File: src/rtl/srcsel_pkg.sv
// Shared select encodings and the stage state type for the ALU operand-select stage.
package srcsel_pkg;

  localparam int SEL_W = 2;

  localparam logic [SEL_W-1:0] SRC_A_RS1  = 2'd0;
  localparam logic [SEL_W-1:0] SRC_A_PC   = 2'd1;
  localparam logic [SEL_W-1:0] SRC_A_ZERO = 2'd2;

  localparam logic [SEL_W-1:0] SRC_B_RS2  = 2'd0;
  localparam logic [SEL_W-1:0] SRC_B_IMM  = 2'd1;
  localparam logic [SEL_W-1:0] SRC_B_FOUR = 2'd2;
  localparam logic [SEL_W-1:0] SRC_B_ZERO = 2'd3;

  typedef enum logic [1:0] {
    IDLE  = 2'd0,
    WAIT  = 2'd1,
    VALID = 2'd2
  } state_e;

endpackage

File: src/rtl/fwd_match.sv
// Tag compare against all writeback buses; the lowest-index matching bus supplies the data.
module fwd_match #(
  parameter int NUM_FWD  = 2,
  parameter int TAG_LEN  = 6,
  parameter int DATA_LEN = 32
) (
  input  logic [TAG_LEN-1:0]          tag,
  input  logic [NUM_FWD-1:0]          fwd_valid,
  input  logic [NUM_FWD*TAG_LEN-1:0]  fwd_tag,
  input  logic [NUM_FWD*DATA_LEN-1:0] fwd_data,
  output logic                        hit,
  output logic [DATA_LEN-1:0]         data
);

  // Scan from the top down so the last assignment, i.e. the lowest index, wins.
  always_comb begin
    hit  = 1'b0;
    data = '0;
    for (int i = NUM_FWD - 1; i >= 0; i--) begin
      if (fwd_valid[i] && (fwd_tag[i*TAG_LEN +: TAG_LEN] == tag)) begin
        hit  = 1'b1;
        data = fwd_data[i*DATA_LEN +: DATA_LEN];
      end
    end
  end

endmodule

File: src/rtl/operand_sel_stage.sv
// Registered operand-select stage between issue and ALU: holds one instruction until its
// register operands resolve (directly or via writeback forwarding), then presents ALU src A/B.
module operand_sel_stage
  import srcsel_pkg::*;
#(
  parameter int DATA_LEN = 32,
  parameter int ADDR_LEN = 32,
  parameter int TAG_LEN  = 6,
  parameter int NUM_FWD  = 2
) (
  input  logic                        clk,
  input  logic                        reset_n,
  input  logic                        flush,
  input  logic                        in_valid,
  output logic                        in_ready,
  input  logic [SEL_W-1:0]            src_a_sel,
  input  logic [SEL_W-1:0]            src_b_sel,
  input  logic [ADDR_LEN-1:0]         pc,
  input  logic [DATA_LEN-1:0]         imm,
  input  logic [DATA_LEN-1:0]         rs1,
  input  logic [DATA_LEN-1:0]         rs2,
  input  logic                        rs1_rdy,
  input  logic                        rs2_rdy,
  input  logic [TAG_LEN-1:0]          rs1_tag,
  input  logic [TAG_LEN-1:0]          rs2_tag,
  input  logic [NUM_FWD-1:0]          fwd_valid,
  input  logic [NUM_FWD*TAG_LEN-1:0]  fwd_tag,
  input  logic [NUM_FWD*DATA_LEN-1:0] fwd_data,
  output logic                        out_valid,
  input  logic                        out_ready,
  output logic [DATA_LEN-1:0]         alu_src_a,
  output logic [DATA_LEN-1:0]         alu_src_b,
  output state_e                      state_dbg
);

  // Handshakes: a transfer happens on a cycle where valid && ready are both high. in_ready
  // depends only on state and out_ready; out_valid and alu_src_a/b stay stable until taken.

  state_e state, next_state;

  logic [SEL_W-1:0]    sel_a_q, sel_b_q;
  logic [ADDR_LEN-1:0] pc_q;
  logic [DATA_LEN-1:0] imm_q, a_val_q, b_val_q;
  logic                a_rdy_q, b_rdy_q;
  logic [TAG_LEN-1:0]  a_tag_q, b_tag_q;
  logic [DATA_LEN-1:0] src_a_q, src_b_q;

  logic                capture, hold_update, load_out, ops_ok;
  logic [SEL_W-1:0]    cur_sel_a, cur_sel_b;
  logic [ADDR_LEN-1:0] cur_pc;
  logic [DATA_LEN-1:0] cur_imm, cur_a_val, cur_b_val;
  logic                cur_a_rdy, cur_b_rdy;
  logic [TAG_LEN-1:0]  cur_a_tag, cur_b_tag;
  logic                a_hit, b_hit;
  logic [DATA_LEN-1:0] a_fwd, b_fwd;
  logic                a_rdy_n, b_rdy_n, a_ok, b_ok;
  logic [DATA_LEN-1:0] a_val_n, b_val_n, src_a_n, src_b_n;

  assign in_ready    = (state == IDLE) || ((state == VALID) && out_ready);
  assign capture     = in_valid && in_ready;
  assign hold_update = capture || (state == WAIT);

  // The forward matchers see the incoming request on capture and the held entry otherwise.
  assign cur_sel_a = capture ? src_a_sel : sel_a_q;
  assign cur_sel_b = capture ? src_b_sel : sel_b_q;
  assign cur_pc    = capture ? pc        : pc_q;
  assign cur_imm   = capture ? imm       : imm_q;
  assign cur_a_val = capture ? rs1       : a_val_q;
  assign cur_b_val = capture ? rs2       : b_val_q;
  assign cur_a_rdy = capture ? rs1_rdy   : a_rdy_q;
  assign cur_b_rdy = capture ? rs2_rdy   : b_rdy_q;
  assign cur_a_tag = capture ? rs1_tag   : a_tag_q;
  assign cur_b_tag = capture ? rs2_tag   : b_tag_q;

  fwd_match #(
    .NUM_FWD (NUM_FWD),
    .TAG_LEN (TAG_LEN),
    .DATA_LEN(DATA_LEN)
  ) u_fwd_a (
    .tag      (cur_a_tag),
    .fwd_valid(fwd_valid),
    .fwd_tag  (fwd_tag),
    .fwd_data (fwd_data),
    .hit      (a_hit),
    .data     (a_fwd)
  );

  fwd_match #(
    .NUM_FWD (NUM_FWD),
    .TAG_LEN (TAG_LEN),
    .DATA_LEN(DATA_LEN)
  ) u_fwd_b (
    .tag      (cur_b_tag),
    .fwd_valid(fwd_valid),
    .fwd_tag  (fwd_tag),
    .fwd_data (fwd_data),
    .hit      (b_hit),
    .data     (b_fwd)
  );

  // An operand already holding its value ignores later forwards on the same tag.
  assign a_rdy_n = cur_a_rdy || a_hit;
  assign b_rdy_n = cur_b_rdy || b_hit;
  assign a_val_n = (!cur_a_rdy && a_hit) ? a_fwd : cur_a_val;
  assign b_val_n = (!cur_b_rdy && b_hit) ? b_fwd : cur_b_val;
  assign a_ok    = (cur_sel_a != SRC_A_RS1) || a_rdy_n;
  assign b_ok    = (cur_sel_b != SRC_B_RS2) || b_rdy_n;
  assign ops_ok  = a_ok && b_ok;

  always_comb begin
    src_a_n = '0;
    case (cur_sel_a)
      SRC_A_RS1: src_a_n = a_val_n;
      SRC_A_PC:  src_a_n = DATA_LEN'(cur_pc);
      default:   src_a_n = '0;
    endcase
  end

  always_comb begin
    src_b_n = '0;
    case (cur_sel_b)
      SRC_B_RS2:  src_b_n = b_val_n;
      SRC_B_IMM:  src_b_n = cur_imm;
      SRC_B_FOUR: src_b_n = DATA_LEN'(4);
      default:    src_b_n = '0;
    endcase
  end

  always_comb begin
    next_state = state;
    case (state)
      IDLE: begin
        if (capture) next_state = ops_ok ? VALID : WAIT;
      end
      WAIT: begin
        if (ops_ok) next_state = VALID;
      end
      VALID: begin
        if (out_ready) begin
          if (capture) next_state = ops_ok ? VALID : WAIT;
          else         next_state = IDLE;
        end
      end
      default: next_state = IDLE;
    endcase
    if (flush) next_state = IDLE;
  end

  assign load_out = !flush && hold_update && ops_ok;

  always_ff @(posedge clk or negedge reset_n) begin
    if (!reset_n) begin
      state   <= IDLE;
      sel_a_q <= '0;
      sel_b_q <= '0;
      pc_q    <= '0;
      imm_q   <= '0;
      a_val_q <= '0;
      b_val_q <= '0;
      a_rdy_q <= 1'b0;
      b_rdy_q <= 1'b0;
      a_tag_q <= '0;
      b_tag_q <= '0;
      src_a_q <= '0;
      src_b_q <= '0;
    end else begin
      state <= next_state;
      if (!flush && hold_update) begin
        sel_a_q <= cur_sel_a;
        sel_b_q <= cur_sel_b;
        pc_q    <= cur_pc;
        imm_q   <= cur_imm;
        a_val_q <= a_val_n;
        b_val_q <= b_val_n;
        a_rdy_q <= a_rdy_n;
        b_rdy_q <= b_rdy_n;
        a_tag_q <= cur_a_tag;
        b_tag_q <= cur_b_tag;
      end
      if (load_out) begin
        src_a_q <= src_a_n;
        src_b_q <= src_b_n;
      end
    end
  end

  assign out_valid = (state == VALID);
  assign alu_src_a = src_a_q;
  assign alu_src_b = src_b_q;
  assign state_dbg = state;

endmodule

File: config.mk
export PLATFORM = ihp-sg13g2
export DESIGN_NAME = operand_sel_stage
export DESIGN_NICKNAME = d
export VERILOG_FILES = /design/src/rtl/srcsel_pkg.sv /design/src/rtl/fwd_match.sv /design/src/rtl/operand_sel_stage.sv
export SDC_FILE = /design/constraint.sdc
export NUM_CORES = 1
export LEC_CHECK = 0
export CORE_ASPECT_RATIO = 1.75
export CORE_UTILIZATION = 55
export DETAILED_ROUTE_END_ITERATION = 10
export DONT_BUFFER_PORTS = 1
export HOLD_SLACK_MARGIN = 0.1
export PLACE_DENSITY_LB_ADDON = 0.3
export RECOVER_POWER = 100
export SYNTH_ARGS = -nofsm -noshare
export SYNTH_HDL_FRONTEND = slang
export SYNTH_HIERARCHICAL = 1
export SYNTH_SLANG_ARGS = --single-unit
File: constraint.sdc
create_clock -name clk -period 4 [get_ports clk]
set_input_delay 0 -clock clk [delete_from_list [all_inputs] [get_ports clk]]
set_output_delay 0 -clock clk [all_outputs]
set_load 0.01 [all_outputs]
# ---- Word level (Yosys, flattened, before mapping)
# Index checks and enable logic that the tools add are counted.
# W data, S select, Z words.
dict set report totals {
  register_bits 212
  inputBits 229
  out_inout_bits 68
  word_cells 80
}
dict set report op_classes {
  eq_ne 12
  n_mux 29
  reduce_logical 26
}
# cell count
set op_table {}
lappend op_table {{$mux W32} 10}
lappend op_table {{$pmux W32 S3} 1}
lappend op_table {{$pmux W32 S2} 1}
lappend op_table {{$eq A6 B6 Y1} 4}
lappend op_table {{$mux W2} 8}
lappend op_table {{$mux W6} 2}
lappend op_table {{$logic_and A1 B1 Y1} 11}
lappend op_table {{$eq A2 B1 Y1 const B} 3}
lappend op_table {{$logic_not A2 Y1} 3}
lappend op_table {{$logic_or A1 B1 Y1} 6}
lappend op_table {{$mux W1} 6}
lappend op_table {{$ne A3 B3 Y1 const B} 2}
lappend op_table {{$pmux W2 S3} 1}
lappend op_table {{$eq A2 B2 Y1 const B} 2}
lappend op_table {{$reduce_bool A2 Y1} 2}
lappend op_table {{$logic_not A1 Y1} 3}
lappend op_table {{$ne A3 B2 Y1 const B} 1}
lappend op_table {{$reduce_and A3 Y1} 1}

# ---- Depth between registers and ports, before layout
# Gate-level depths: netlist of the first run.
dict set report logic_depth {
  ltp_word 17
  depth_mapped 22
  mapped_depth_nobuf 12
}

# ---- Hierarchy
# Netlist of the first run, hierarchy kept.
# mod instances cells_each area_each_um2 seq_area_each_um2
set by_module_without_submodules {}
lappend by_module_without_submodules {operand_sel_stage 1 1419 22070.6 10385.6}
lappend by_module_without_submodules {fwd_match 2 126 1433.4 0.0}

# ---- Least setup slack after synthesis of the first run
# Ideal clock, no wire load.
dict set report synth_timing {
  path_type {register to register}
  startpoint {register state[0] (netlist: state_dbg[0])}
  endpoint {register src_b_q[12] (netlist: alu_src_b[12])}
  setup_time_ns 0.128
  arrival_time_ns 2.539
  required_ns 3.872
  path_slack_ns 1.333
  stages_incl_launch_ff 21
  n_path_buf 8
  period_less_slack_ns 2.667
  path_cell_list {dfrbpq_1 > buf_8 > nand2b_1 > buf_4 > nor2_2 > buf_8 > buf_8 > mux2_1 > xnor2_1 > nand4_1 > nor4_2 > buf_8 > or2_1 > buf_2 > nor2_1 > a221oi_1 > o21ai_1 > buf_4 > buf_2 > nor3_1 > a22oi_1}
}
dict set report synth_via {
  elab_chain_len 13
  elab_cells_between_ends 45
  cone_classes {8 x eq/ne; 16 x mux; 21 x reduce/logical}
}
# item line
set synth_rtl {}
lappend synth_rtl {{start, declared} operand_sel_stage.sv:39} ;# state_e state, next_state;
lappend synth_rtl {{start signal, assigned} operand_sel_stage.sv:167} ;# state <= next_state;
lappend synth_rtl {{$eq A2 B2 Y1} operand_sel_stage.sv:59} ;# assign in_ready = (state == IDLE) || ((state == VALID) && out_ready);
lappend synth_rtl {{$logic_and A1 B1 Y1} operand_sel_stage.sv:59}
lappend synth_rtl {{$logic_or A1 B1 Y1 (*)} operand_sel_stage.sv:59}
lappend synth_rtl {{$logic_and A1 B1 Y1 (*)} operand_sel_stage.sv:60} ;# assign capture = in_valid && in_ready;
lappend synth_rtl {{$mux W6 (*)} operand_sel_stage.sv:73} ;# assign cur_b_tag = capture ? rs2_tag : b_tag_q;
lappend synth_rtl {{named net cur_b_tag[1]} operand_sel_stage.sv:53} ;# logic [TAG_LEN-1:0] cur_a_tag, cur_b_tag;
lappend synth_rtl {{$eq A6 B6 Y1} fwd_match.sv:20} ;# if (fwd_valid[i] && (fwd_tag[i*TAG_LEN +: TAG_LEN] == tag)) begin
lappend synth_rtl {{$logic_and A1 B1 Y1} fwd_match.sv:20}
lappend synth_rtl {{$mux W1} fwd_match.sv:20}
lappend synth_rtl {{$mux W1 (*)} fwd_match.sv:20}
lappend synth_rtl {{named net b_hit} operand_sel_stage.sv:54} ;# logic a_hit, b_hit;
lappend synth_rtl {{branches (longest 4 deep; another with $mux W32)} --}
lappend synth_rtl {{end signal, assigned} operand_sel_stage.sv:182} ;# src_b_q <= src_b_n;
lappend synth_rtl {{end, declared} operand_sel_stage.sv:46} ;# logic [DATA_LEN-1:0] src_a_q, src_b_q;
# Mark *: on every way through the listed nets, which the timed path passes.
# A chain may end at the register's enable or synchronous reset.

# ---- Worst setup path after layout of the first run
dict set report layout_timing {
  startpoint {register state[0] (netlist: state_dbg[0])}
  endpoint {register b_val_q[29]}
}
dict set report layout_via {
  elab_chain_len 11
  elab_cells_between_ends 22
  cone_classes {4 x eq/ne; 8 x mux; 10 x reduce/logical}
}
# item line
set layout_rtl {}
lappend layout_rtl {{$eq A2 B2 Y1} operand_sel_stage.sv:59}
lappend layout_rtl {{$logic_and A1 B1 Y1} operand_sel_stage.sv:59}
lappend layout_rtl {{$logic_or A1 B1 Y1 (*)} operand_sel_stage.sv:59}
lappend layout_rtl {{$logic_and A1 B1 Y1 (*)} operand_sel_stage.sv:60}
lappend layout_rtl {{$mux W6 (*)} operand_sel_stage.sv:73}
lappend layout_rtl {{named net cur_b_tag[1]} operand_sel_stage.sv:53}
lappend layout_rtl {{$eq A6 B6 Y1} fwd_match.sv:20}
lappend layout_rtl {{$logic_and A1 B1 Y1} fwd_match.sv:20}
lappend layout_rtl {{$mux W1} fwd_match.sv:20}
lappend layout_rtl {{$mux W1 (*)} fwd_match.sv:20}
lappend layout_rtl {{named net b_hit} operand_sel_stage.sv:54}
lappend layout_rtl {{$logic_and A1 B1 Y1 (*)} operand_sel_stage.sv:105} ;# assign b_val_n = (!cur_b_rdy && b_hit) ? b_fwd : cur_b_val;
lappend layout_rtl {{$mux W32 (*)} operand_sel_stage.sv:105}
lappend layout_rtl {{end signal, assigned} operand_sel_stage.sv:174} ;# b_val_q <= b_val_n;
lappend layout_rtl {{end, declared} operand_sel_stage.sv:43} ;# logic [DATA_LEN-1:0] imm_q, a_val_q, b_val_q;
# The timed path passes the listed nets; every way through them passes the cells marked *.

==> results.toml, run 1 <==
[placed_design]
place_congestion = 0.557
place_hpwl_mm = 51.9
place.port_buffers = 0

[drt]
route.metal4.wl_mm = 5.92
first_pass_iters = 5
avgViaCountPerCell = 6.89
route.metal3.wl_mm = 27.6
num_vias = 13300
wire_per_inst_um = 35.5
wl_metal2_mm = 34.9
drt_iter0_drc = 1019
drc = 0
ant_nets = 0
finalWirelength_mm = 68.4

[synth]
synth.top_cell.area_share = 0.416
syn_inst = 1671
ys_seq_elements = 212
ys_seq_area_frac = 0.416
syn_area_um2 = 24900
syn_avg_cell_area_um2 = 14.9
yosys.cell_types.count = 34
synthTopCellsByArea = "dfrbpq_1 42%, mux2_1 11%, and3_1 6.4%, o21ai_1 5.9%, inv_1 5.5%"
synthesis.nets = 1900
synth_top_area_cell = "dfrbpq_1"
yosysWarningCount = 5

[clock_tree]
insertion_delay_ps = 260
cts_root_buf = "buf_16"
clockBufferDepth = 3
cts_tree = "done"
cts-buffers-inserted = 32
clkTransAtPathRegs_ps = 20
cts.sink_count = 212
post_cts_resized = 0
htree_levels = 2

[job]
cap_violations = 0

[floorplanning]
die_area_um2 = 62100
rows = 74
die_w_um = 196
start_util = 0.556
nWellTaps = 0
io_pins = 297
core_um2 = 44800
die_h_um = 317

[timing]
min_period_ps = 3550
skew_ps = 4.95
slew_violations = 0
setup_viol = 0
worst_pin_slew_ps = 730
rsz0062_at_grt = "no"
hold_viol = 40
drv_fanout = 0
relSlewSlack = 0.709
timing.hold.ws_ps = -85.3
setup_tns_ps = 0
fmax_mhz = 282
period_share = 0.887

[worst_setup_path]
crit_path_end_kind = "flip-flop"
start_kind = "flip-flop"
cp.arrival_ps = 3670
worst-setup-path-type = "reg -> reg"
critPathMaxFanout = 8
crit_required_ps = 4130

[final_layout]
post-route-util = 0.649
drive_gt1_frac = 0.0254
syn_to_final_growth_pct = 16.7
nets = 2155
insertedDiodeCount = 0

[worst_hold_path]
hp-class = "in -> async"

[grt]
metal3_usage = 0.197
grt_util_metal4 = 0.0263
grt.metal2_usage = 0.371
grt_antenna_before_repair = 0
busiest_layer = "Metal2"
grt_pass1_wl_mm = 99.1
track_usage = 0.143
grt_pass1_vias = 12900
grt_max_degree = 159
grt_overflow = 0

[power_and_ir_drop]
ir_drop_mv = 7.26
powerDensity_nw_per_um2 = 265
p_leak_uw = 1.20
report.power.total_uw = 7720

[outcome]
outcome = "complete, but fails checks"
failed_checks = "negative hold slack"
[metrics by stage]
step / setup slack, ps / area, µm² / hold WS [ps] / std cells
after floorplan: 1330 / 24900 / 52.7 / 1671
after global placement: 894 / 24700 / 61.8 / 1708
after detailed placement: 838 / 24700 / 62.1 / 1708
after CTS: 677 / 29100 / 100 / 1917
after global routing: 224 / 29100 / 124 / 1926
final: 454 / 29100 / -85.3 / 1926
[power by group]
group	internal (µW)	total, µW	switching (µW)
Sequential	3880	4280	398
Clock	1200	1860	659
Combinational	723	1570	849
Total	5810	7720	1910
[critical path, stage by stage (launching register included)]
cell           delay, ps
dfrbpq_1             170
nand2b_1             190
nor2_1               180
buf_1                260
mux2_1               260
xnor2_1              110
nand4_1              140
nor4_1               230
or2_1                180
buf_1                180
nand2b_1             220
nor3_1               430
buf_1                270
o21ai_1              120
nand2_1               50
dlygate4sd3_1        370
o21ai_1               60
[registers in the layout (all words and copies together), names as in the netlist]
signal / count
state_dbg: 2
a_tag_q: 6
sel_a_q: 2
pc_q: 32
sel_b_q: 2
b_rdy_q: 1
a_val_q: 32
a_rdy_q: 1
b_val_q: 32
b_tag_q: 6
imm_q: 32
alu_src_b: 32
alu_src_a: 32
[final cells by class]
type	instances	area, µm²
Clock inverter	1	10.9
Clock buffer	33	1500
Timing Repair Buffer	365	4240
Fill cell	2161	15700
Inverter	252	1370
Multi-Input combinational cell	1063	11600
Sequential cell	212	10400
[what timing repair did]
action                                 4_1_cts  5_1_grt
hold buffers                               175        0
setup buffers                                0        0
endpoints found under the hold margin      265        0
[per-layer routing]
layer	vias up	share of wire
Metal5	-	0
Metal4	0	0.087
Metal3	608	0.40
Metal2	6329	0.51
Metal1	6328	-
[cell families after synthesis]
| logic type | after synthesis | share of synthesized area |
|---|---|---|
| simple gates | 539 | 0.204 |
| compound gates | 344 | 0.134 |
| mux | 156 | 0.114 |
| flops | 212 | 0.416 |
| buf+inv | 396 | 0.117 |
| xor+xnor | 24 | 0.0140 |
[placed cells by master, fill, tap and decap left out, types with 2 or more instances in the layout]
master / n
buf_16: 33
buf_2: 3
and3_1: 126
dlygate4sd3_1: 175
nor4_1: 12
or2_1: 4
a21o_1: 2
a21oi_1: 79
xnor2_1: 18
xor2_1: 6
mux2_2: 6
buf_1: 187
inv_1: 252
nand3_1: 29
nor2b_1: 10
a221oi_1: 9
and4_1: 2
nor4_2: 3
o21ai_1: 162
nand2_1: 183
nor3_1: 129
a22oi_1: 91
dfrbpq_1: 212
nor2_1: 23
nand3b_1: 2
nand2b_1: 9
mux2_1: 150
nand4_1: 5
[Yosys cell counts]
cell,n
o21ai_1,162
or2_1,4
a22oi_1,91
a21oi_1,79
xor2_1,6
mux2_2,6
and4_1,2
buf_1,71
xnor2_1,18
nand3_1,29
nor3_1,128
a21oi_2,1
buf_16,2
nand2_2,1
nand2b_1,9
a21o_1,2
nor3_2,1
nand4_1,5
nor2_1,22
a221oi_1,9
nand2_1,183
buf_2,38
mux2_1,150
inv_1,252
nor2b_1,10
nor4_1,11
buf_4,19
and3_1,126
dfrbpq_1,212
nand3b_1,2
nor4_2,4
buf_8,14
nor2_2,1
nand2b_2,1
[final timing paths]
check,startpoint,to,slack (ps),cells after the start
max in group asynchronous,reset_n,pc_q[27],2950,4
min,reset_n,alu_src_b[31],-90,0
min in group clk,fwd_data[13],b_val_q[13],120,5
min reg2reg,b_val_q[22],b_val_q[22],280,2
max,state_dbg[0],b_val_q[29],450,16
max reg2reg,state_dbg[0],b_val_q[29],450,16
Note: power is estimated with default switching activity, not from simulation.
==> inputs of run 2 (changes only) <==
--- a/config.mk
+++ b/config.mk
@@ -14,5 +14,4 @@
 export RECOVER_POWER = 100
 export SYNTH_ARGS = -nofsm -noshare
 export SYNTH_HDL_FRONTEND = slang
-export SYNTH_HIERARCHICAL = 1
 export SYNTH_SLANG_ARGS = --single-unit
==> run 2 against run 1 <==
  * The run now ends clean
  * Fmax decreased by 1.5%
  * Worst setup slack got worse by 53 ps
  * Largest cell class unchanged
  * Sequential share of layout area decreased by 2.5 points
  * Die area decreased by 1.6%
  * Register-to-register slack got worse by 50 ps
  * Utilization increased by 6.5 points
==> results.toml, run 2 <==
[timing]
slew_violations = 0
skew_ps = 8.30
timing.hold.ws_ps = 119
period_share = 0.900
worst_pin_slew_ps = 778
drv_fanout = 0
relSlewSlack = 0.690
rsz0062_at_grt = "no"
setup_tns_ps = 0
fmax_mhz = 278
setup_viol = 0
min_period_ps = 3600
hold_viol = 0

[synth]
ys_seq_area_frac = 0.424
yosys.cell_types.count = 35
synthesis.nets = 1808
ys_top_cells_by_count = "265 x nand2_1, 212 x dfrbpq_1, 176 x mux2_1"
ys_seq_elements = 212
synth.most_common_cell = "nand2_1"
synth.top_cell.area_share = 0.424
ys.flop_type = "dfrbpq_1"
synth_top_area_cell = "dfrbpq_1"
syn_inst = 1579
synthTopCellsByArea = "dfrbpq_1 42%, mux2_1 13%, nand2_1 7.9%, a21oi_1 5.2%, nand3_1 5.0%"
syn_avg_cell_area_um2 = 15.5
syn_area_um2 = 24500
yosysWarningCount = 1

[clock_tree]
insertion_delay_ps = 310
postCtsSetupRepairBufs = 0
clockBufferDepth = 3
cts.sink_count = 212
clkTransAtPathRegs_ps = 30
cts-buffers-inserted = 32
htree_levels = 2
cts_tree = "done"
cts_root_buf = "buf_8"

[floorplanning]
start_util = 0.559
core_um2 = 43800
rows = 73
die_area_um2 = 61100
die_w_um = 195
die_h_um = 314
io_pins = 297
nWellTaps = 0

[grt]
grt_pass1_wl_mm = 117
grt_overflow = 0
grt_antenna_before_repair = 1
grt_pass1_vias = 14200
grt_max_degree = 134
track_usage = 0.171

[power_and_ir_drop]
p_leak_uw = 1.07
ir_drop_mv = 4.97
seq_power_share = 0.552
clkPwrFrac = 0.227
p_comb_frac = 0.222
internal_power_uw = 5840
switching_share = 0.249
p_sw_uw = 1940
powerDensity_nw_per_um2 = 248
report.power.total_uw = 7780

[final_layout]
insertedDiodeCount = 0
layout_common_cells = "326 x dlygate4sd3_1, 266 x nand2_1, 220 x buf_1"
final_common_cell = "dlygate4sd3_1"
register_area_um2 = 10400
nets = 2237
syn_to_final_growth_pct = 27.9
fillers = 1850
multiInputGateArea_um2 = 12400
drive_gt1_frac = 0.0179

[drt]
ant_nets = 0
wire_per_inst_um = 40.9
drt_iter0_drc = 1724
num_vias = 15200
finalWirelength_mm = 82.2
drc = 0
avgViaCountPerCell = 7.59
first_pass_iters = 5

[placed_design]
place_congestion = 0.596
place_hpwl_mm = 54.3
place.port_buffers = 0

[worst_setup_path]
critPathMaxFanout = 8
cp-startpoint = "state_dbg[0]"
regToRegSetupSlack_ps = 400
slowest_stage = "dlygate4sd3_1"
start_kind = "flip-flop"
crit_required_ps = 4190
worst-setup-path-type = "reg -> reg"
crit_path_end = "b_val_q[0]"
crit_path_end_kind = "flip-flop"
cp.depth = 15
regToRegEndpoint = "b_val_q[0]"
crit_path_max_incr_delay_ps = 410
critPathMostFrequentCell = "buf_1"
cp_num_buf_inv = 7
cp_cell_sequence = "nor2b_1 > buf_1 > nand2_1 > mux2_1 > a221oi_1 > buf_1 > buf_1 > buf_1 > buf_1 > mux2_1 > or2_1 > o21ai_1 > dlygate4sd3_1 > a22oi_1 > dlygate4sd3_1"
cpLargestDelayFamily = "buffers and inverters"
worstReg2RegStart = "state_dbg[0]"
r2r_cells = 15
cp.arrival_ps = 3790

[worst_hold_path]
worstHoldPathCells = 5
hp-class = "in -> reg"

[outcome]
outcome = "finished, final reports clean"

[job]
cap_violations = 0
[run 2: changes by cell type in the layout (fill, tap and decap cells not counted), moves of 62 or more]
cell and change:
inv_1 -204, dlygate4sd3_1 +151, and3_1 -125, nor3_1 -118
nand3_1 +106, o21ai_1 -85, nand2_1 +83, a21oi_1 +62
[run 2: stage by stage]
step	std cells	instance area, µm²	setup WS (ps)	utilization
6_report	2008	31300	401	0.714
4_1_cts	1973	31100	577	0.709
2_1_floorplan	1579	24500	2300	-
3_5_place_dp	1613	24400	1020	0.556
3_3_place_gp	1613	24400	1150	0.556
5_1_grt	2008	31300	249	0.714
[run 2: repair_timing]
| item | in CTS | in global routing |
|---|---|---|
| hold buffers | 326 | 0 |
| hold endpoints to repair | 345 | 0 |
| resized for setup | 0 | 0 |
[run 2: how the worst min path moves through the flow]
stage	slack (ps)	from	end
detailed placement	100	rs1_tag[2]	a_tag_q[2]
finish	120	imm[4]	alu_src_b[4]
floorplan	100	reset_n	a_rdy_q
global route	130	rs2[5]	alu_src_b[5]
CTS	100	imm[16]	alu_src_b[16]
global placement	100	rs2_tag[0]	b_tag_q[0]
[run 2: worst register-to-register path, delay by kind of cell, from the launching register on]
family	cells	stage delay [ps]
muxes	2	410
and+or+nand+nor	3	660
DFF	1	230
AOI/OAI and AO/OA	3	200
buffers and inverters	7	1960
[run 2: area by class of cell]
cell class,instances,area share
inverters,48,0.00834
clock inverters,1,0.000348
repair buffers,546,0.221
flip-flops and latches,212,0.332
clock buffers,33,0.0443
multi-input cells,1168,0.395
[run 2: routing by layer]
layer	GRT usage	share of wire	wire length [µm]
Metal2	0.435	0.45	36900
Metal3	0.231	0.40	32500
Metal4	0.0465	0.15	12200
Metal5	0.000453	0.0059	486
[run 2: power groups by stage]
stage	clock network, µW	registers [µW]	logic (µW)
global route	1820	4350	1860
floorplan	0	4120	994
detailed placement	0	4290	1230
CTS	1740	4310	1620
global placement	0	4290	1200
finish	1760	4290	1720
[run 2: logic make-up after synthesis]
| family | count (synthesis) | share of synthesized area |
|---|---|---|
| simple gates | 575 | 0.194 |
| compound gates | 399 | 0.170 |
| flops | 212 | 0.424 |
| buf+inv | 199 | 0.0708 |
| mux | 176 | 0.130 |
| xor+xnor | 18 | 0.0107 |
==> inputs of run 3 (changes only) <==
==> constraint.sdc (replaced) <==
create_clock -name clk -period 4 [get_ports clk]
set_input_delay 0.4 -clock clk [delete_from_list [all_inputs] [get_ports clk]]
set_output_delay 0.4 -clock clk [all_outputs]
set_load 0.01 [all_outputs]
==> run 3 against run 2 <==
  * Worst hold slack improved by 63 ps
  * Global-route usage fell by 2.8 points
  * Cell area is 18% lower
  * Clock-buffer cell count is the same
  * Clock skew increased by 2.4 ps
  * Sequential cell count did not move
  * Highest routed layer unchanged
==> results.toml, run 3 (synthesized netlist as in run 2, its figures left out) <==
[grt]
grt_max_degree = 213
track_usage = 0.143
grt_pass1_vias = 11900
grt_antenna_before_repair = 0
grt_overflow = 0
grt_pass1_wl_mm = 97.7

[clock_tree]
cts-buffers-inserted = 32
htree_levels = 2
clkTransAtPathRegs_ps = 30
post_cts_resized = 0
clockBufferDepth = 3
cts.sink_count = 212
postCtsHoldBufs = 0
insertion_delay_ps = 310
cts_tree = "done"
cts_root_buf = "buf_8"
postCtsSetupRepairBufs = 0

[final_layout]
nets = 1880
register_area_um2 = 10400
post-route-util = 0.588
fillers = 2310
multiInputGateArea_um2 = 12400
fin_cells = 1651
insertedDiodeCount = 0
layout_common_cells = "266 x nand2_1, 212 x dfrbpq_1, 189 x buf_1"
syn_to_final_growth_pct = 5.27
final_common_cell = "nand2_1"
drive_gt1_frac = 0.0224

[worst_hold_path]
hp-class = "in -> reg"

[timing]
setup_viol = 0
period_share = 0.748
setup_tns_ps = 0
rsz0062_at_grt = "no"
timing.hold.ws_ps = 182
postLayoutSetupSlackWorst_ps = 1010
drv_fanout = 0
min_period_ps = 2990
relSlewSlack = 0.741
skew_ps = 10.7
hold_viol = 0
slew_violations = 0
fmax_mhz = 334
worst_pin_slew_ps = 650

[floorplanning]
die_w_um = 195
die_h_um = 314
die_area_um2 = 61100
io_pins = 297
rows = 73
nWellTaps = 0
start_util = 0.559
core_um2 = 43800

[drt]
wire_per_inst_um = 41.0
avgViaCountPerCell = 7.78
finalWirelength_mm = 67.7
ant_nets = 0
drc = 0
drt_iter0_drc = 1226
num_vias = 12800
first_pass_iters = 5

[worst_setup_path]
critPathMaxFanout = 8
crit_required_ps = 4190
crit_path_end_kind = "flip-flop"
cp.arrival_ps = 3180
start_kind = "flip-flop"
worst-setup-path-type = "reg -> reg"

[placed_design]
place.port_buffers = 0
placed_cells = 1617
place_hpwl_mm = 54.0
place_congestion = 0.608
place_ws_ps = 1130

[power_and_ir_drop]
powerDensity_nw_per_um2 = 282
ir_drop_mv = 5.68
p_leak_uw = 1.28

[job]
cap_violations = 0

[outcome]
outcome = "finished, final reports clean"
==> run 3: cell count changes in the layout (fill, tap and decap cells not counted), sizes merged <==
cell and delta:
dlygate4sd3 -326, buf -31
==> run 3: metal layers <==
metal / vias up / wire (µm) / track usage
Metal5: - / 46 / 0
Metal3: 861 / 28200 / 0.203
Metal4: 11 / 7640 / 0.0239
Metal1: 5900 / - / -
Metal2: 6068 / 31800 / 0.368
==> run 3: final timing paths <==
path                            slack [ps]         start            to  cells after the start
max in group asynchronous             3630       reset_n     imm_q[22]                      0
worst min-delay path                   180    rs1_tag[2]    a_tag_q[2]                      2
min in group asynchronous              210       reset_n  alu_src_a[1]                      0
worst max register to register        1010  state_dbg[1]  alu_src_a[4]                     14
worst max-delay path                  1010  state_dbg[1]  alu_src_a[4]                     14
worst min register to register         290   a_val_q[27]   a_val_q[27]                      2
==> run 3: final cells by class <==
class                   count  share of cell area
multi-input cells        1168               0.480
flip-flops and latches    212               0.403
clock buffers              33              0.0538
repair buffers            189              0.0532
inverters                  48              0.0101
clock inverters             1            0.000422
==> run 3: metrics by stage <==
step	cell area (µm²)	power, µW
after global placement	24400	5490
after CTS	25800	7260
final	25800	7260
after detailed placement	24400	5530
after global routing	25800	7540
after floorplan	24500	5120
==> run 3: worst max-delay path, cell delays in order (launching register included) <==
cell and delay, ps:
dfrbpq_1 270, nand2b_1 180, buf_1 150, buf_1 120, nand2_1 110, buf_1 200
nor4_1 70, a21oi_1 320, nor2_1 130, a221oi_1 400, buf_1 310, buf_1 280
buf_1 200, nor2_1 60, a21oi_1 60
==> run 3: report_power, final <==
part           switching (µW)  internal, µW  total, µW
registers                 417          3850       4270
logic                     672           583       1250
clock network             635          1100       1740
